[config.mk]
export PLATFORM = asap7
export DESIGN_NAME = tick_to_pulse_flat
export DESIGN_NICKNAME = d
export VERILOG_FILES = /design/src/rtl/tick_to_pulse_pkg.sv /design/src/rtl/tick_to_pulse_if.sv /design/src/rtl/sat_updown_counter.sv /design/src/rtl/tick_to_pulse.sv /design/src/flat_wrapper.sv
export SDC_FILE = /design/constraint.sdc
export NUM_CORES = 1
export LEC_CHECK = 0
export ABC_AREA = 1
export BUFFER_PORTS_ARGS = -buffer_cell BUFx2_ASAP7_75t_R
export CAP_MARGIN = 5
export CORE_UTILIZATION = 55
export CORNER = WC
export DETAILED_ROUTE_END_ITERATION = 16
export GPL_TIMING_DRIVEN = 0
export PLACE_DENSITY = 0.81
export SLEW_MARGIN = 30
export SYNTH_ARGS = -nofsm -noshare
export SYNTH_HDL_FRONTEND = slang
export SYNTH_SLANG_ARGS = --single-unit
export TNS_END_PERCENT = 5
[constraint.sdc]
# times in ps, capacitances in fF
create_clock -name clk -period 474 [get_ports clk]
set_input_delay 71.1 -clock clk [delete_from_list [all_inputs] [get_ports clk]]
set_output_delay 71.1 -clock clk [all_outputs]
set_load 1 [all_outputs]
[src/rtl/tick_to_pulse_pkg.sv]
// Shared definitions for the tick-to-pulse generator: state encoding,
// default timing parameters and a small elaboration-time helper.
package tick_to_pulse_pkg;

  typedef enum logic [1:0] {
    ST_IDLE = 2'd0,
    ST_HIGH = 2'd1,
    ST_LOW  = 2'd2
  } state_e;

  localparam int DEF_HIGH_CYCLES = 4;
  localparam int DEF_LOW_CYCLES  = 2;
  localparam int DEF_PEND_W      = 3;

  function automatic int max_int(input int a, input int b);
    return (a > b) ? a : b;
  endfunction

endpackage

[src/rtl/tick_to_pulse_if.sv]
// Request/status bundle between a tick source and the pulse generator.
interface tick_to_pulse_if #(
  parameter int PEND_W = tick_to_pulse_pkg::DEF_PEND_W
);
  logic              tick;
  logic              sig;
  logic              busy;
  logic [PEND_W-1:0] pending;
  logic              overflow;

  modport master (output tick, input sig, busy, pending, overflow);
  modport slave  (input tick, output sig, busy, pending, overflow);
endinterface

[src/rtl/sat_updown_counter.sv]
// Up/down counter clamped at 0 and 2**W-1; sat_hit is a registered one-cycle
// flag raised when an increment is refused at the top.
module sat_updown_counter #(
  parameter int W = 3
) (
  input  logic         clk,
  input  logic         reset_n,
  input  logic         inc,
  input  logic         dec,
  output logic [W-1:0] count,
  output logic         sat_hit
);
  localparam logic [W-1:0] MAX = '1;

  logic [W-1:0] count_q, count_d;
  logic         hit_q, hit_d;

  always_comb begin
    count_d = count_q;
    hit_d   = 1'b0;
    if (inc && !dec) begin
      if (count_q == MAX) hit_d   = 1'b1;
      else                count_d = count_q + 1'b1;
    end else if (dec && !inc && (count_q != '0)) begin
      count_d = count_q - 1'b1;
    end
  end

  always_ff @(posedge clk or negedge reset_n) begin
    if (!reset_n) begin
      count_q <= '0;
      hit_q   <= 1'b0;
    end else begin
      count_q <= count_d;
      hit_q   <= hit_d;
    end
  end

  assign count   = count_q;
  assign sat_hit = hit_q;
endmodule

[src/rtl/tick_to_pulse.sv]
// Converts one-cycle ticks into fixed-width high pulses separated by a
// guaranteed low gap; ticks arriving mid-pulse are queued in a saturating count.
module tick_to_pulse
  import tick_to_pulse_pkg::*;
#(
  parameter int HIGH_CYCLES = DEF_HIGH_CYCLES,
  parameter int LOW_CYCLES  = DEF_LOW_CYCLES,
  parameter int PEND_W      = DEF_PEND_W
) (
  input  logic             clk,
  input  logic             reset_n,
  tick_to_pulse_if.slave   bus
);
  localparam int PH_W = $clog2(max_int(HIGH_CYCLES, LOW_CYCLES) + 1);
  localparam logic [PH_W-1:0] HIGH_LOAD = PH_W'(HIGH_CYCLES - 1);
  localparam logic [PH_W-1:0] LOW_LOAD  = PH_W'(LOW_CYCLES - 1);

  state_e            state_q, state_d;
  logic [PH_W-1:0]   phase_q, phase_d;
  logic              sig_q, sig_d;
  logic              busy_q, busy_d;
  logic              inc, dec, ovf;
  logic [PEND_W-1:0] pend;
  logic              phase_last, have_req;

  assign phase_last = (phase_q == '0);
  assign have_req   = (pend != '0);

  // phase_q counts down to 0 in each timed state; 0 marks the final cycle.
  always_comb begin
    state_d = state_q;
    phase_d = phase_q;
    inc     = 1'b0;
    dec     = 1'b0;
    case (state_q)
      ST_IDLE: begin
        if (bus.tick || have_req) begin
          state_d = ST_HIGH;
          phase_d = HIGH_LOAD;
          dec     = !bus.tick;
        end
      end
      ST_HIGH: begin
        inc = bus.tick;
        if (phase_last) begin
          state_d = ST_LOW;
          phase_d = LOW_LOAD;
        end else begin
          phase_d = phase_q - PH_W'(1);
        end
      end
      ST_LOW: begin
        if (phase_last && (bus.tick || have_req)) begin
          // back-to-back pulse: a same-cycle tick is used in place of a queued one
          state_d = ST_HIGH;
          phase_d = HIGH_LOAD;
          dec     = !bus.tick;
        end else begin
          inc = bus.tick;
          if (phase_last) begin
            state_d = ST_IDLE;
            phase_d = '0;
          end else begin
            phase_d = phase_q - PH_W'(1);
          end
        end
      end
      default: begin
        state_d = ST_IDLE;
        phase_d = '0;
      end
    endcase
    sig_d  = (state_d == ST_HIGH);
    busy_d = (state_d != ST_IDLE);
  end

  always_ff @(posedge clk or negedge reset_n) begin
    if (!reset_n) begin
      state_q <= ST_IDLE;
      phase_q <= '0;
      sig_q   <= 1'b0;
      busy_q  <= 1'b0;
    end else begin
      state_q <= state_d;
      phase_q <= phase_d;
      sig_q   <= sig_d;
      busy_q  <= busy_d;
    end
  end

  sat_updown_counter #(.W(PEND_W)) u_pend (
    .clk     (clk),
    .reset_n (reset_n),
    .inc     (inc),
    .dec     (dec),
    .count   (pend),
    .sat_hit (ovf)
  );

  assign bus.sig      = sig_q;
  assign bus.busy     = busy_q;
  assign bus.pending  = pend;
  assign bus.overflow = ovf;
endmodule

[src/flat_wrapper.sv]
// flat-port wrapper written by rule: the top's interface ports become plain ports
module tick_to_pulse_flat import tick_to_pulse_pkg::*;
#(
  parameter int HIGH_CYCLES = DEF_HIGH_CYCLES,
  parameter int LOW_CYCLES  = DEF_LOW_CYCLES,
  parameter int PEND_W      = DEF_PEND_W
)
  (clk, reset_n, bus_tick, bus_sig, bus_busy, bus_pending, bus_overflow);
  tick_to_pulse_if #(.PEND_W(PEND_W)) bus_i ();
  input  logic clk;
  input  logic reset_n;
  input wire logic [$bits(bus_i.tick)-1:0] bus_tick;
  output wire logic [$bits(bus_i.sig)-1:0] bus_sig;
  output wire logic [$bits(bus_i.busy)-1:0] bus_busy;
  output wire logic [$bits(bus_i.pending)-1:0] bus_pending;
  output wire logic [$bits(bus_i.overflow)-1:0] bus_overflow;
  assign bus_i.tick = bus_tick;
  assign bus_sig = bus_i.sig;
  assign bus_busy = bus_i.busy;
  assign bus_pending = bus_i.pending;
  assign bus_overflow = bus_i.overflow;
  tick_to_pulse #(.HIGH_CYCLES(HIGH_CYCLES), .LOW_CYCLES(LOW_CYCLES), .PEND_W(PEND_W)) u_core (.clk(clk), .reset_n(reset_n), .bus(bus_i));
endmodule
======== Yosys cells after proc, flatten, opt, wreduce, memory -nomap -nowiden ========
Cells that the tools add are included.
operators by class
  reduce and logical (&&, ||, !) cells .... 14
  muxes and demuxes ....................... 20
  eq/ne operators ......................... 6
  add/sub/neg operators ................... 3
operators with widths
  operator               number
  $mux W3                7
  $pmux W3 S3            1
  $mux W2                4
  $pmux W2 S3            1
  $sub A3 B1 Y3 const B  2
  $mux W1                5
  $eq A2 B1 Y1 const B   2
  $logic_and A1 B1 Y1    4
  $pmux W1 S2            2
  $reduce_bool A2 Y1     2
  $add A3 B1 Y3 const B  1
  $eq A3 B3 Y1 const B   1
  $logic_not A1 Y1       3
  $logic_not A3 Y1       1
  $reduce_bool A3 Y1     1
  $eq A2 B2 Y1 const B   1
  $logic_not A2 Y1       1
  $ne A2 B1 Y1 const B   1
  $ne A2 B2 Y1 const B   1
  $reduce_and A2 Y1      1
  $logic_or A1 B1 Y1     1
storage, ports and cells
  output and inout bits ................... 6
  flip-flop bits (word level) ............. 11
  word-level logic and storage cells ...... 49
  input port bits ......................... 3

======== Depth between registers and ports, before layout ========
Gate-level depths: netlist of run 1.
  depth in word-level cells ............... 10
  mapped depth ............................ 8
  mapped depth without buffers ............ 7

======== Modules after synthesis ========
A second synthesis of run 1 with hierarchy kept.
unflattened totals
  cell total of the unflattened synthesis .. 85
  area total of the unflattened synthesis .. 10.891 um2
by module, submodules not included
  module              sequential area each (um2)  area an instance (um2)  instances  cells each
  tick_to_pulse       2.274                       5.919                   1          47
  sat_updown_counter  1.516                       4.972                   1          38

======== Worst setup path before layout of run 1 ========
OpenSTA, ideal clock, no wires.
  path kind ............................... reg2reg
  from .................................... reg u_core.bus.sig (netlist name)
  to ...................................... reg u_core.u_pend.count_q[2] (netlist: u_core.u_pend.count[2])
  cell stages (with the launch flop) ...... 8
  buffers on the path ..................... 1
  slack ................................... 123.2 ps
  library setup time ...................... 35.0 ps
  required time ........................... 439.0 ps
  clock period less this slack ............ 350.8 ps
  arrival time ............................ 315.8 ps
  path through ............................ DFFASRHQNx1 > BUFx6f > XOR2x2 > NAND2x2 > NOR2x2 > AND4x1 > INVx2 > NAND2x2
RTL lines
  item                  RTL line                  source
  end signal, assigned  sat_updown_counter.sv:34  count_q <= count_d;
  end, declared         sat_updown_counter.sv:15  logic [W-1:0] count_q, count_d;

======== Worst setup path after layout of run 1 ========
  from .................................... reg u_core.phase_q[0]
  to ...................................... reg u_core.u_pend.count_q[2] (netlist: u_core.u_pend.count[2])
on the way
  cells in the longest elaborated chain, start to end .. 9
  elaborated cells on any way between the ends .. 15
  those cells by class .................... 1 x eq/ne; 5 x mux; 9 x reduce/logical
RTL lines
  item                                 RTL line                  source
  start, declared                      tick_to_pulse.sv:19       logic [PH_W-1:0] phase_q, phase_d;
  start signal, assigned               tick_to_pulse.sv:85       phase_q <= phase_d;
  $logic_not A3 Y1 *                   tick_to_pulse.sv:26       assign phase_last = (phase_q == '0);
  $logic_and A1 B1 Y1 *                tick_to_pulse.sv:53       if (phase_last && (bus.tick || have_req)) begin
  $mux W1                              tick_to_pulse.sv:53
  $pmux W1 S2                          tick_to_pulse.sv:35       case (state_q)
  $logic_not A1 Y1                     sat_updown_counter.sv:24  end else if (dec && !inc && (count_q != '0)) begin
  $logic_and A1 B1 Y1 (2 in a row)     sat_updown_counter.sv:24
  $reduce_bool A2 Y1 (no source line)  --
  $reduce_and A2 Y1 (no source line)   --
Every way passes the cells marked *; elsewhere a longest branch is shown, timed or not.
A chain may end at the register's enable or synchronous reset.

==> results of run 1 <==
[worst max-delay path, delay by kind of cell (launching register included)]
family | cells | cell delay (ps)
and+or+nand+nor | 6 | 192
AOI/OAI and AO/OA | 1 | 26
DFF | 1 | 121
[worst min path at each step]
stage,cells past startpoint,slack [ps],endpoint,startpoint
after CTS,1,10,u_core.bus.sig$_DFF_PN0_,reset_n
after detailed placement,1,79,u_core.u_pend.count[2]$_DFFE_PN0P_,reset_n
final,1,10,u_core.bus.sig$_DFF_PN0_,reset_n
after global placement,1,79,u_core.u_pend.count[2]$_DFFE_PN0P_,reset_n
after global routing,1,6,u_core.bus.sig$_DFF_PN0_,reset_n
after floorplan,0,43,u_core.bus.busy$_DFF_PN0_,reset_n
[report_power, final]
group	leakage [nW]	switching [mW]	internal (mW)
combinational	90.5	0.0622	0.0450
clock	6.13	0.00665	0.0106
sequential	23.0	0.00782	0.0305
total	120	0.0766	0.0860
[per-layer routing]
layer / vias up / share of wire [%] / global-route usage [%]
M7: - / 0 / 0
M5: 0 / 5.5 / 3.21
M2: 363 / 42 / 10.8
M1: 277 / - / -
M6: 0 / 0 / 0
M3: 24 / 47 / 8.73
M4: 10 / 4.1 / 1.52
[per-stage QoR]
| stage | setup WS, ps | hold slack, ps | instance area [µm²] | total power, mW |
|---|---|---|---|---|
| 6_report | 104 | 10.1 | 13.2 | 0.163 |
| 4_1_cts | 103 | 10.1 | 13.2 | 0.164 |
| 2_1_floorplan | 123 | 42.9 | 11.3 | 0.134 |
| 3_5_place_dp | 107 | 79.2 | 12.8 | 0.147 |
| 5_1_grt | 89.3 | 5.75 | 13.2 | 0.170 |
| 3_3_place_gp | 111 | 79.4 | 12.8 | 0.145 |
[cell usage after synthesis]
master | n | area (µm²)
INVx1 | 11 | 0.481
DFFASRHQNx1 | 10 | 3.79
NAND2x1 | 7 | 0.612
NOR2x1 | 6 | 0.525
OAI21x1 | 6 | 0.700
AO21x1 | 5 | 0.437
INVx2 | 4 | 0.233
NAND2x2 | 4 | 0.583
NOR2x2 | 4 | 0.583
AND2x2 | 3 | 0.262
AND3x1 | 3 | 0.262
AOI21x1 | 3 | 0.350
AOI22x1 | 2 | 0.292
BUFx6f | 2 | 0.292
NOR3x2 | 2 | 0.583
XOR2x2 | 2 | 0.321
AND4x1 | 1 | 0.102
INVx3 | 1 | 0.0729
OA21x2 | 1 | 0.102
OR2x2 | 1 | 0.0875
TIEHIx1 | 1 | 0.0437
XOR2x1 | 1 | 0.175
[flip-flops by register name, indices dropped and copies added, names as in the netlist]
| register | count |
|---|---|
| u_core.phase_q | 3 |
| u_core.u_pend.sat_hit | 1 |
| u_core.state_q | 1 |
| u_core.bus.busy | 1 |
| u_core.u_pend.count | 3 |
| u_core.bus.sig | 1 |
[cell families (layout without fill, tap and decap cells)]
family                 count (synthesis)  after routing
AO/OA/AOI/OAI                         17             17
XOR/XNOR                               3              3
other                                  1             10
buffers and inverters                 18             30
flip-flops                            10             10
AND/OR/NAND/NOR                       31             31
[final cells by class]
class	count	share of cell area (%)
Inverter	16	5.97
Timing Repair Buffer	8	4.42
Clock buffer	4	2.98
Sequential cell	10	28.7
Tap cell	32	7.07
Buffer	2	2.21
Multi-Input combinational cell	51	45.3
Tie cell	10	3.31
[cell usage in the layout (no fill, tap or decap), types with 2 or more instances in the layout]
| cell type | n |
|---|---|
| XOR2x2 | 2 |
| TIEHIx1 | 10 |
| NOR3x2 | 2 |
| NAND2x1 | 7 |
| NOR2x2 | 4 |
| NOR2x1 | 6 |
| AOI21x1 | 3 |
| AOI22x1 | 2 |
| BUFx6f | 2 |
| OAI21x1 | 6 |
| AO21x1 | 5 |
| DFFASRHQNx1 | 10 |
| AND2x2 | 3 |
| BUFx2 | 11 |
| INVx2 | 4 |
| NAND2x2 | 4 |
| AND3x1 | 3 |
| INVx1 | 11 |
==> impl_metrics.yaml, run 1 <==
cts:
  numCtsBuffers: 3
  ctsHtreeMaxLevel: 1
  cts_resized: 0
  clk_pin_slew_ps: 30
  cts_tree: "built"
  clockBufferDepth: 2
  cts_root_buf: "BUFx2"
  holdBufCountCts: 0
  cts_setup_buffers: 0
  cts_sinks: 10
  clk_latency_ps: 58
setup_path:
  r2r.worst_path.cells: 7
  crit_arrival_ps: 400
  cpPeakStageDelay_ps: 121
  critPathCaptureType: "flop"
  r2r_setup_slack_ps: 104
  critical_path.startpoint_type: "flop"
  startpoint: "u_core.phase_q[0]$_DFFE_PN0P_"
  r2r-start: "u_core.phase_q[0]$_DFFE_PN0P_"
  crit_type: "flop to flop"
  crit_path_end: "u_core.u_pend.count[2]$_DFFE_PN0P_"
  path_max_fanout: 4
  cp.required_ps: 504
  rr_endpoint: "u_core.u_pend.count[2]$_DFFE_PN0P_"
  path_cells: "NAND2x2 > NOR2x1 > NOR2x1 > NOR2x2 > NOR2x2 > OAI21x1 > NAND2x2"
  slowest_stage: "DFFASRHQNx1"
timing:
  fmax_ghz: 2.70
  hold_violations: 0
  rsz0062_at_grt: "false"
  fin_crit_sh_pct: 78.1
  worstMarginPinSlew_ps: 85.7
  slew_headroom_pct: 73.2
  setup_viol: 0
  slew_violations: 0
  setup-tns-final_ps: 0
  finalCriticalPeriod_ps: 370
  clock_skew_ps: 3.86
logic_synthesis:
  synth_fa_ha_area_share_pct: 0
  yosysUniqueCellTypes: 22
  ys_seq_area_share_pct: 34.8
  synthSimpleGateAreaFrac_pct: 33.1
  syn_area_um2: 10.9
  syn_avg_cell_area_um2: 0.136
  synth_xor_area_share_pct: 4.55
  ys_ff_latch: 10
  synthCells: 80
  synth_compound_area_share_pct: 17.3
  synth_comb_area_leader: "simple AND/OR/NAND/NOR gates"
  synth_warnings: 1
power:
  ir_drop_v: 0.00403
  p_per_area_mw_per_mm2: 12300
  p_leak_nw: 120
final_layout:
  diodes: 0
  drive_gt1_share_pct: 35.6
  multiInputGateArea_um2: 5.98
  regArea_um2: 3.79
  nets: 105
  syn2layout_area_growth_pct: 21.2
  layout.cells.non_filler: 133
  fin_util_pct: 69.8
  fillCellCount: 109
worst_hold_path:
  hold_class: "primary input to asynchronous set/reset pin"
detailed_routing:
  wl_m4_um: 6
  drcViolationCount: 0
  vias_per_cell: 5.07
  post_drt_wl_per_cell_um: 1.09
  antenna_left: 0
  drt_iter0_drc: 3
  firstDrtPassIters: 2
  wl_m3_um: 68
  wirelength_um: 145
  num_vias: 674
  wl_m2_um: 61
placement:
  port_buffers: 8
  gp_congestion: 0.464
  place_inst: 129
  dp_hpwl_um: 126
die:
  row_count: 16
  start_util_pct: 57.6
  coreArea_um2: 18.9
  io-pin-count: 9
  die_y_um: 6.45
  dieArea_um2: 41.6
  die-width_um: 6.45
global_routing:
  grt_pass1_vias: 617
  grt_max_degree: 11
  grt.total_usage_pct: 4.89
  grt_pass1_wl_um: 254
  grt-ovfl-total: 0
outcome:
  status: "complete, no violations"
run:
  max_cap_viol_count: 0
(Power assumes the default switching activity.)
==> inputs of run 2 (changes only) <==
--- a/config.mk
+++ b/config.mk
@@ -8,11 +8,11 @@
 export ABC_AREA = 1
 export BUFFER_PORTS_ARGS = -buffer_cell BUFx2_ASAP7_75t_R
 export CAP_MARGIN = 5
-export CORE_UTILIZATION = 55
+export CORE_UTILIZATION = 51
 export CORNER = WC
 export DETAILED_ROUTE_END_ITERATION = 16
 export GPL_TIMING_DRIVEN = 0
-export PLACE_DENSITY = 0.81
+export PLACE_DENSITY = 0.79
 export SLEW_MARGIN = 30
 export SYNTH_ARGS = -nofsm -noshare
 export SYNTH_HDL_FRONTEND = slang
==> constraint.sdc (replaced) <==
# times in ps, capacitances in fF
create_clock -name clk -period 321 [get_ports clk]
set_input_delay 48.15 -clock clk [delete_from_list [all_inputs] [get_ports clk]]
set_output_delay 48.15 -clock clk [all_outputs]
set_load 1 [all_outputs]
==> impl_metrics.yaml, run 2 (synthesis gave the netlist of run 1 again) <==
timing:
  fin_crit_sh_pct: 110
  worstMarginPinSlew_ps: 72.5
  finalCriticalPeriod_ps: 352
  timing.final.ws_setup_ps: -30.8
  hold_violations: 0
  rsz0062_at_grt: "true"
  fin_hold_ws_ps: 12.1
  fmax_ghz: 2.84
  clock_skew_ps: 3.88
  setup_viol: 8
  setup-tns-final_ps: -146
  slew_violations: 0
  slew_headroom_pct: 77.4
detailed_routing:
  post_drt_wl_per_cell_um: 1.24
  wirelength_um: 182
  drt_iter0_drc: 6
  firstDrtPassIters: 2
  num_vias: 740
  vias_per_cell: 5.03
  drcViolationCount: 0
  antenna_left: 0
power:
  power_mw: 0.272
  power_frac_comb_pct: 74.5
  p_sw_share_pct: 45.8
  switchingPower_mw: 0.124
  ir_drop_v: 0.00601
  seq_power_share_pct: 19.4
  p_leak_nw: 139
  p_per_area_mw_per_mm2: 18900
  p_int_mw: 0.147
  power.share.clock_pct: 6.1
setup_path:
  critPathCaptureType: "flop"
  cp.required_ps: 350
  crit_type: "flop to flop"
  critical_path.startpoint_type: "flop"
  r2r.worst_path.cells: 7
  crit_arrival_ps: 381
  cpPeakStageDelay_ps: 96
  r2r-start: "u_core.state_q[1]$_DFF_PN0_"
  path_max_fanout: 4
  path_cells: "BUFx6f > XOR2x2 > NAND2x2 > NOR3x2 > NOR2x2 > OAI21x1 > NAND2x2"
  r2r_setup_slack_ps: -31
  rr_endpoint: "u_core.u_pend.count[2]$_DFFE_PN0P_"
  slowest_stage: "DFFASRHQNx1"
  crit_path_frequent_cell: "NAND2x2"
global_routing:
  gr-max-usage-layer: "M3"
  grtUsagem2_pct: 11.9
  grt_pass1_vias: 731
  grt_pass1_wl_um: 314
  grt_util_m4_pct: 1.86
  grt_max_degree: 11
  gr-usage-m3_pct: 12.1
  grt.total_usage_pct: 5.78
  grt-ovfl-total: 0
final_layout:
  mostFrequentLayoutCells: "18 x BUFx2, 10 x DFFASRHQNx1, 10 x TIEHIx1, 9 x INVx1"
  diodes: 0
  fillCellCount: 99
  postLayoutCellArea_um2: 14.4
  drive_gt1_share_pct: 46.1
  syn2layout_area_growth_pct: 32.3
  final_common_cell: "BUFx2"
  nets: 120
die:
  die-width_um: 6.62
  row_count: 16
  dieArea_um2: 43.8
  io-pin-count: 9
  coreArea_um2: 19.8
  die_y_um: 6.62
  start_util_pct: 54.9
outcome:
  status: "complete, but fails checks"
  violations: "setup timing"
worst_hold_path:
  hold_class: "primary input to asynchronous set/reset pin"
cts:
  numCtsBuffers: 3
  clockBufferDepth: 2
  clk_pin_slew_ps: 28
  cts_sinks: 10
  cts_root_buf: "BUFx2"
  clk_latency_ps: 57
  cts_tree: "built"
  ctsHtreeMaxLevel: 1
placement:
  gp_congestion: 0.490
  port_buffers: 8
  post_dp_cell_area_um2: 12.8
  dp_hpwl_um: 126
run:
  max_cap_viol_count: 0
==> run 2: changes by cell type in the layout (fill, tap and decap cells not counted), sizes merged <==
cell,before,now
BUF,14,28
==> run 2: cell type report <==
| type | instances | area, µm² | area share, % |
|---|---|---|---|
| inverters | 16 | 0.846 | 5.87 |
| multi-input cells | 51 | 6.04 | 41.9 |
| flip-flops and latches | 10 | 3.79 | 26.3 |
| clock buffers | 3 | 0.219 | 1.52 |
| plain buffers | 2 | 0.292 | 2.02 |
| well taps | 32 | 0.933 | 6.48 |
| tie cells | 10 | 0.437 | 3.04 |
| repair buffers | 23 | 1.85 | 12.9 |
==> run 2: metal layers <==
metal  wire (µm)  up-vias  part of all wire (%)
M3           101       21                    55
M2            65      406                    36
M6             0        0                     0
M4             8       10                   4.4
M5             6        0                   3.3
M1             -      303                     -
M7             0        -                     0
==> run 2: worst max-delay path: cells and delay by family, from the launching register on <==
family	cells	cell delay [ps]
simple gates	4	118
flops	1	96
xor+xnor	1	47
buf+inv	1	36
compound gates	1	26
==> run 2: worst max-delay path by stage <==
stage,endpoint,startpoint,depth (start not counted)
after floorplan,u_core.u_pend.count[2]$_DFFE_PN0P_,u_core.bus.sig$_DFF_PN0_,7
after global placement,u_core.u_pend.count[2]$_DFFE_PN0P_,u_core.phase_q[0]$_DFFE_PN0P_,7
after detailed placement,u_core.u_pend.count[2]$_DFFE_PN0P_,u_core.phase_q[0]$_DFFE_PN0P_,7
after CTS,u_core.u_pend.count[2]$_DFFE_PN0P_,u_core.state_q[1]$_DFF_PN0_,7
after global routing,u_core.u_pend.count[2]$_DFFE_PN0P_,u_core.state_q[1]$_DFF_PN0_,7
final,u_core.u_pend.count[2]$_DFFE_PN0P_,u_core.state_q[1]$_DFF_PN0_,7
==> run 2: timing repair <==
item | CTS | global route
resized for setup | 4 | 6
setup buffers | 12 | 2
pin swaps | 5 | 6
hold endpoints to repair | 10 | 0
setup endpoints to repair | 9 | 10
hold buffers | 1 | 0
gates cloned | 0 | 0
==> run 2: power by group through the flow <==
stage | registers (mW) | logic [mW] | clock network, mW
floorplan | 0.0559 | 0.142 | 0
global placement | 0.0566 | 0.159 | 0
detailed placement | 0.0568 | 0.161 | 0
CTS | 0.0524 | 0.188 | 0.0167
global route | 0.0532 | 0.213 | 0.0180
finish | 0.0527 | 0.202 | 0.0165
==> run 2: per-stage QoR <==
stage	instances	setup slack (ps)	util, %
final	147	-30.8	72.6
after global routing	147	-40.3	72.6
after detailed placement	129	-45.4	64.6
after floorplan	89	-27.8	-
after global placement	129	-42.0	64.6
after CTS	145	-25.4	71.2
==> inputs of run 3 (changes only) <==
--- a/config.mk
+++ b/config.mk
@@ -13,8 +13,11 @@
 export DETAILED_ROUTE_END_ITERATION = 16
 export GPL_TIMING_DRIVEN = 0
 export PLACE_DENSITY = 0.79
+export SKIP_LAST_GASP = 1
 export SLEW_MARGIN = 30
 export SYNTH_ARGS = -nofsm -noshare
 export SYNTH_HDL_FRONTEND = slang
+export SYNTH_HIERARCHICAL = 1
+export SYNTH_MINIMUM_KEEP_SIZE = 0
 export SYNTH_SLANG_ARGS = --single-unit
 export TNS_END_PERCENT = 5
==> impl_metrics.yaml, run 3 <==
timing:
  finalCriticalPeriod_ps: 425
  slew_headroom_pct: 78.5
  fin_crit_sh_pct: 132
  timing.final.ws_setup_ps: -104
  rsz0062_at_grt: "true"
  clock_skew_ps: 3.77
  worstMarginPinSlew_ps: 68.8
  slew_violations: 0
  setup_viol: 6
  hold_violations: 0
  fmax_ghz: 2.35
outcome:
  violations: "setup timing"
  status: "complete, but fails checks"
die:
  dieArea_um2: 43.8
  die-width_um: 6.62
  start_util_pct: 54.9
  io-pin-count: 9
  row_count: 16
  coreArea_um2: 19.8
  die_y_um: 6.62
final_layout:
  drive_gt1_share_pct: 50.8
  multiInputGateArea_um2: 6.39
  layout.cells.non_filler: 158
  fillCellCount: 108
  postLayoutCellArea_um2: 15.1
  diodes: 0
  syn2layout_area_growth_pct: 38.8
  nets: 130
  mostFrequentLayoutCells: "29 x BUFx2, 10 x DFFASRHQNx1, 10 x TIEHIx1, 9 x NAND2x1, 8 x NOR2x1"
  regArea_um2: 3.79
  final_common_cell: "BUFx2"
setup_path:
  critical_path.startpoint_type: "flop"
  r2r.worst_path.cells: 11
  path_max_fanout: 3
  cp.required_ps: 356
  critPathCaptureType: "flop"
  crit_arrival_ps: 460
  r2r_setup_slack_ps: -104
  r2r-start: "u_core/u_pend/count[2]$_DFFE_PN0P_"
  crit_type: "flop to flop"
  rr_endpoint: "u_core/u_pend/count[0]$_DFFE_PN0P_"
power:
  p_int_mw: 0.159
  power_frac_comb_pct: 72.1
  power.share.clock_pct: 9.0
  p_leak_nw: 144
  ir_drop_v: 0.00784
  p_per_area_mw_per_mm2: 19200
  power_mw: 0.290
  seq_power_share_pct: 18.9
  switchingPower_mw: 0.130
  p_sw_share_pct: 45.0
detailed_routing:
  wl_m2_um: 78
  vias_per_cell: 5.26
  post_drt_wl_per_cell_um: 1.27
  drt_iter0_drc: 4
  drcViolationCount: 0
  wl_m4_um: 18
  firstDrtPassIters: 2
  wl_m3_um: 100
  top_layer: "M5"
  antenna_left: 0
  num_vias: 831
  wirelength_um: 201
logic_synthesis:
  synth_flop_cell: "DFFASRHQNx1"
  synthCells: 85
  async_flop_share_pct: 100
  yosysUniqueCellTypes: 24
  syn_avg_cell_area_um2: 0.128
  syn_area_um2: 10.9
  post-synth-top-count-cell: "DFFASRHQNx1"
  ys_ff_latch: 10
  yosysTopAreaCell: "DFFASRHQNx1"
  yosysTopAreaCellShare_pct: 34.8
  synthTopCellsByCount: "10 x DFFASRHQNx1, 9 x INVx1, 9 x NAND2x1, 9 x NOR2x1"
  ys_seq_area_share_pct: 34.8
  synth_warnings: 34
  yosys-top-cells-area: "DFFASRHQNx1 35%, NAND2x1 7.2%, NOR2x1 7.2%"
placement:
  gp_congestion: 0.474
  post_dp_cell_area_um2: 12.9
  dp_hpwl_um: 133
  place_inst: 133
  port_buffers: 8
cts:
  clk_latency_ps: 59
  ctsHtreeMaxLevel: 1
  numCtsBuffers: 3
  cts_tree: "built"
  cts_root_buf: "BUFx2"
  clk_pin_slew_ps: 32
  cts_sinks: 10
  clockBufferDepth: 2
global_routing:
  grt_pass1_vias: 778
  grt.total_usage_pct: 6.12
  grt_pass1_wl_um: 335
  grt_max_degree: 11
  grt-ovfl-total: 0
run:
  max_cap_viol_count: 0
worst_hold_path:
  hold_class: "primary input to asynchronous set/reset pin"
-- run 3: power by group through the flow --
stage | clock [mW] | sequential [mW] | combinational [mW]
final | 0.0262 | 0.0547 | 0.209
after global routing | 0.0272 | 0.0553 | 0.218
after CTS | 0.0260 | 0.0548 | 0.201
after detailed placement | 0 | 0.0641 | 0.161
after global placement | 0 | 0.0637 | 0.160
after floorplan | 0 | 0.0621 | 0.143
-- run 3: routing by layer --
| metal | global-route usage, % | vias up |
|---|---|---|
| M1 | - | 328 |
| M2 | 13.9 | 456 |
| M3 | 11.8 | 43 |
| M4 | 2.06 | 4 |
| M5 | 2.31 | 0 |
| M6 | 0 | 0 |
| M7 | 0 | - |
-- run 3: area by class of cell --
| type | instances | area share, % |
|---|---|---|
| tie | 10 | 2.89 |
| multi-input combinational | 56 | 42.2 |
| tap | 32 | 6.17 |
| inverter | 17 | 6.36 |
| sequential | 10 | 25.1 |
| clock buffer | 4 | 2.60 |
| timing repair buffer | 29 | 14.7 |
-- run 3: cells by family (layout without fill, tap and decap cells) --
family / count (synthesis) / count (layout) / synth area share [%]
simple gates: 38 / 38 / 36.4
buf+inv: 17 / 50 / 8.43
compound gates: 15 / 15 / 15.0
flops: 10 / 10 / 34.8
xor+xnor: 3 / 3 / 4.55
other cells: 2 / 10 / 0.803
-- run 3: per-stage QoR --
stage	hold slack [ps]	TNS (ps)	worst slack, ps	util, %
after floorplan	19.9	-518	-150	-
after global placement	56.1	-632	-168	65.1
after detailed placement	56.4	-668	-173	65.1
after CTS	9.58	-346	-105	75.1
after global routing	7.37	-428	-114	76.3
final	7.76	-370	-104	76.3
-- run 3: repair_timing --
item / 4_1_cts / 5_1_grt
hold endpoints to repair: 10 / 0
setup endpoints to repair: 8 / 4
resized for setup: 5 / 0
pin swaps: 14 / 6
setup buffers: 17 / 3
hold buffers: 1 / 0
-- run 3: worst max-delay path: stages, from the launching register on --
cell and delay (ps):
DFFASRHQNx1 104, INVx2 23, NOR2x1 23, NAND2x1 25, AND2x2 36, AND3x4 47
INVx3 14, NAND2x2 26, NOR2x1 24, AOI21x1 30, NAND3x1 26, NAND2x2 21
-- run 3: how the worst max path moves through the flow --
stage	from	end	slack [ps]	cells after the start
6_report	u_core/u_pend/count[2]$_DFFE_PN0P_	u_core/u_pend/count[0]$_DFFE_PN0P_	-104	11
3_5_place_dp	u_core/u_pend/count[2]$_DFFE_PN0P_	u_core/u_pend/count[0]$_DFFE_PN0P_	-173	11
2_1_floorplan	u_core/u_pend/count[2]$_DFFE_PN0P_	u_core/u_pend/count[0]$_DFFE_PN0P_	-150	11
5_1_grt	u_core/u_pend/count[1]$_DFFE_PN0P_	u_core/u_pend/count[0]$_DFFE_PN0P_	-114	11
3_3_place_gp	u_core/u_pend/count[2]$_DFFE_PN0P_	u_core/u_pend/count[0]$_DFFE_PN0P_	-168	11
4_1_cts	u_core/u_pend/count[0]$_DFFE_PN0P_	u_core/u_pend/count[0]$_DFFE_PN0P_	-105	11
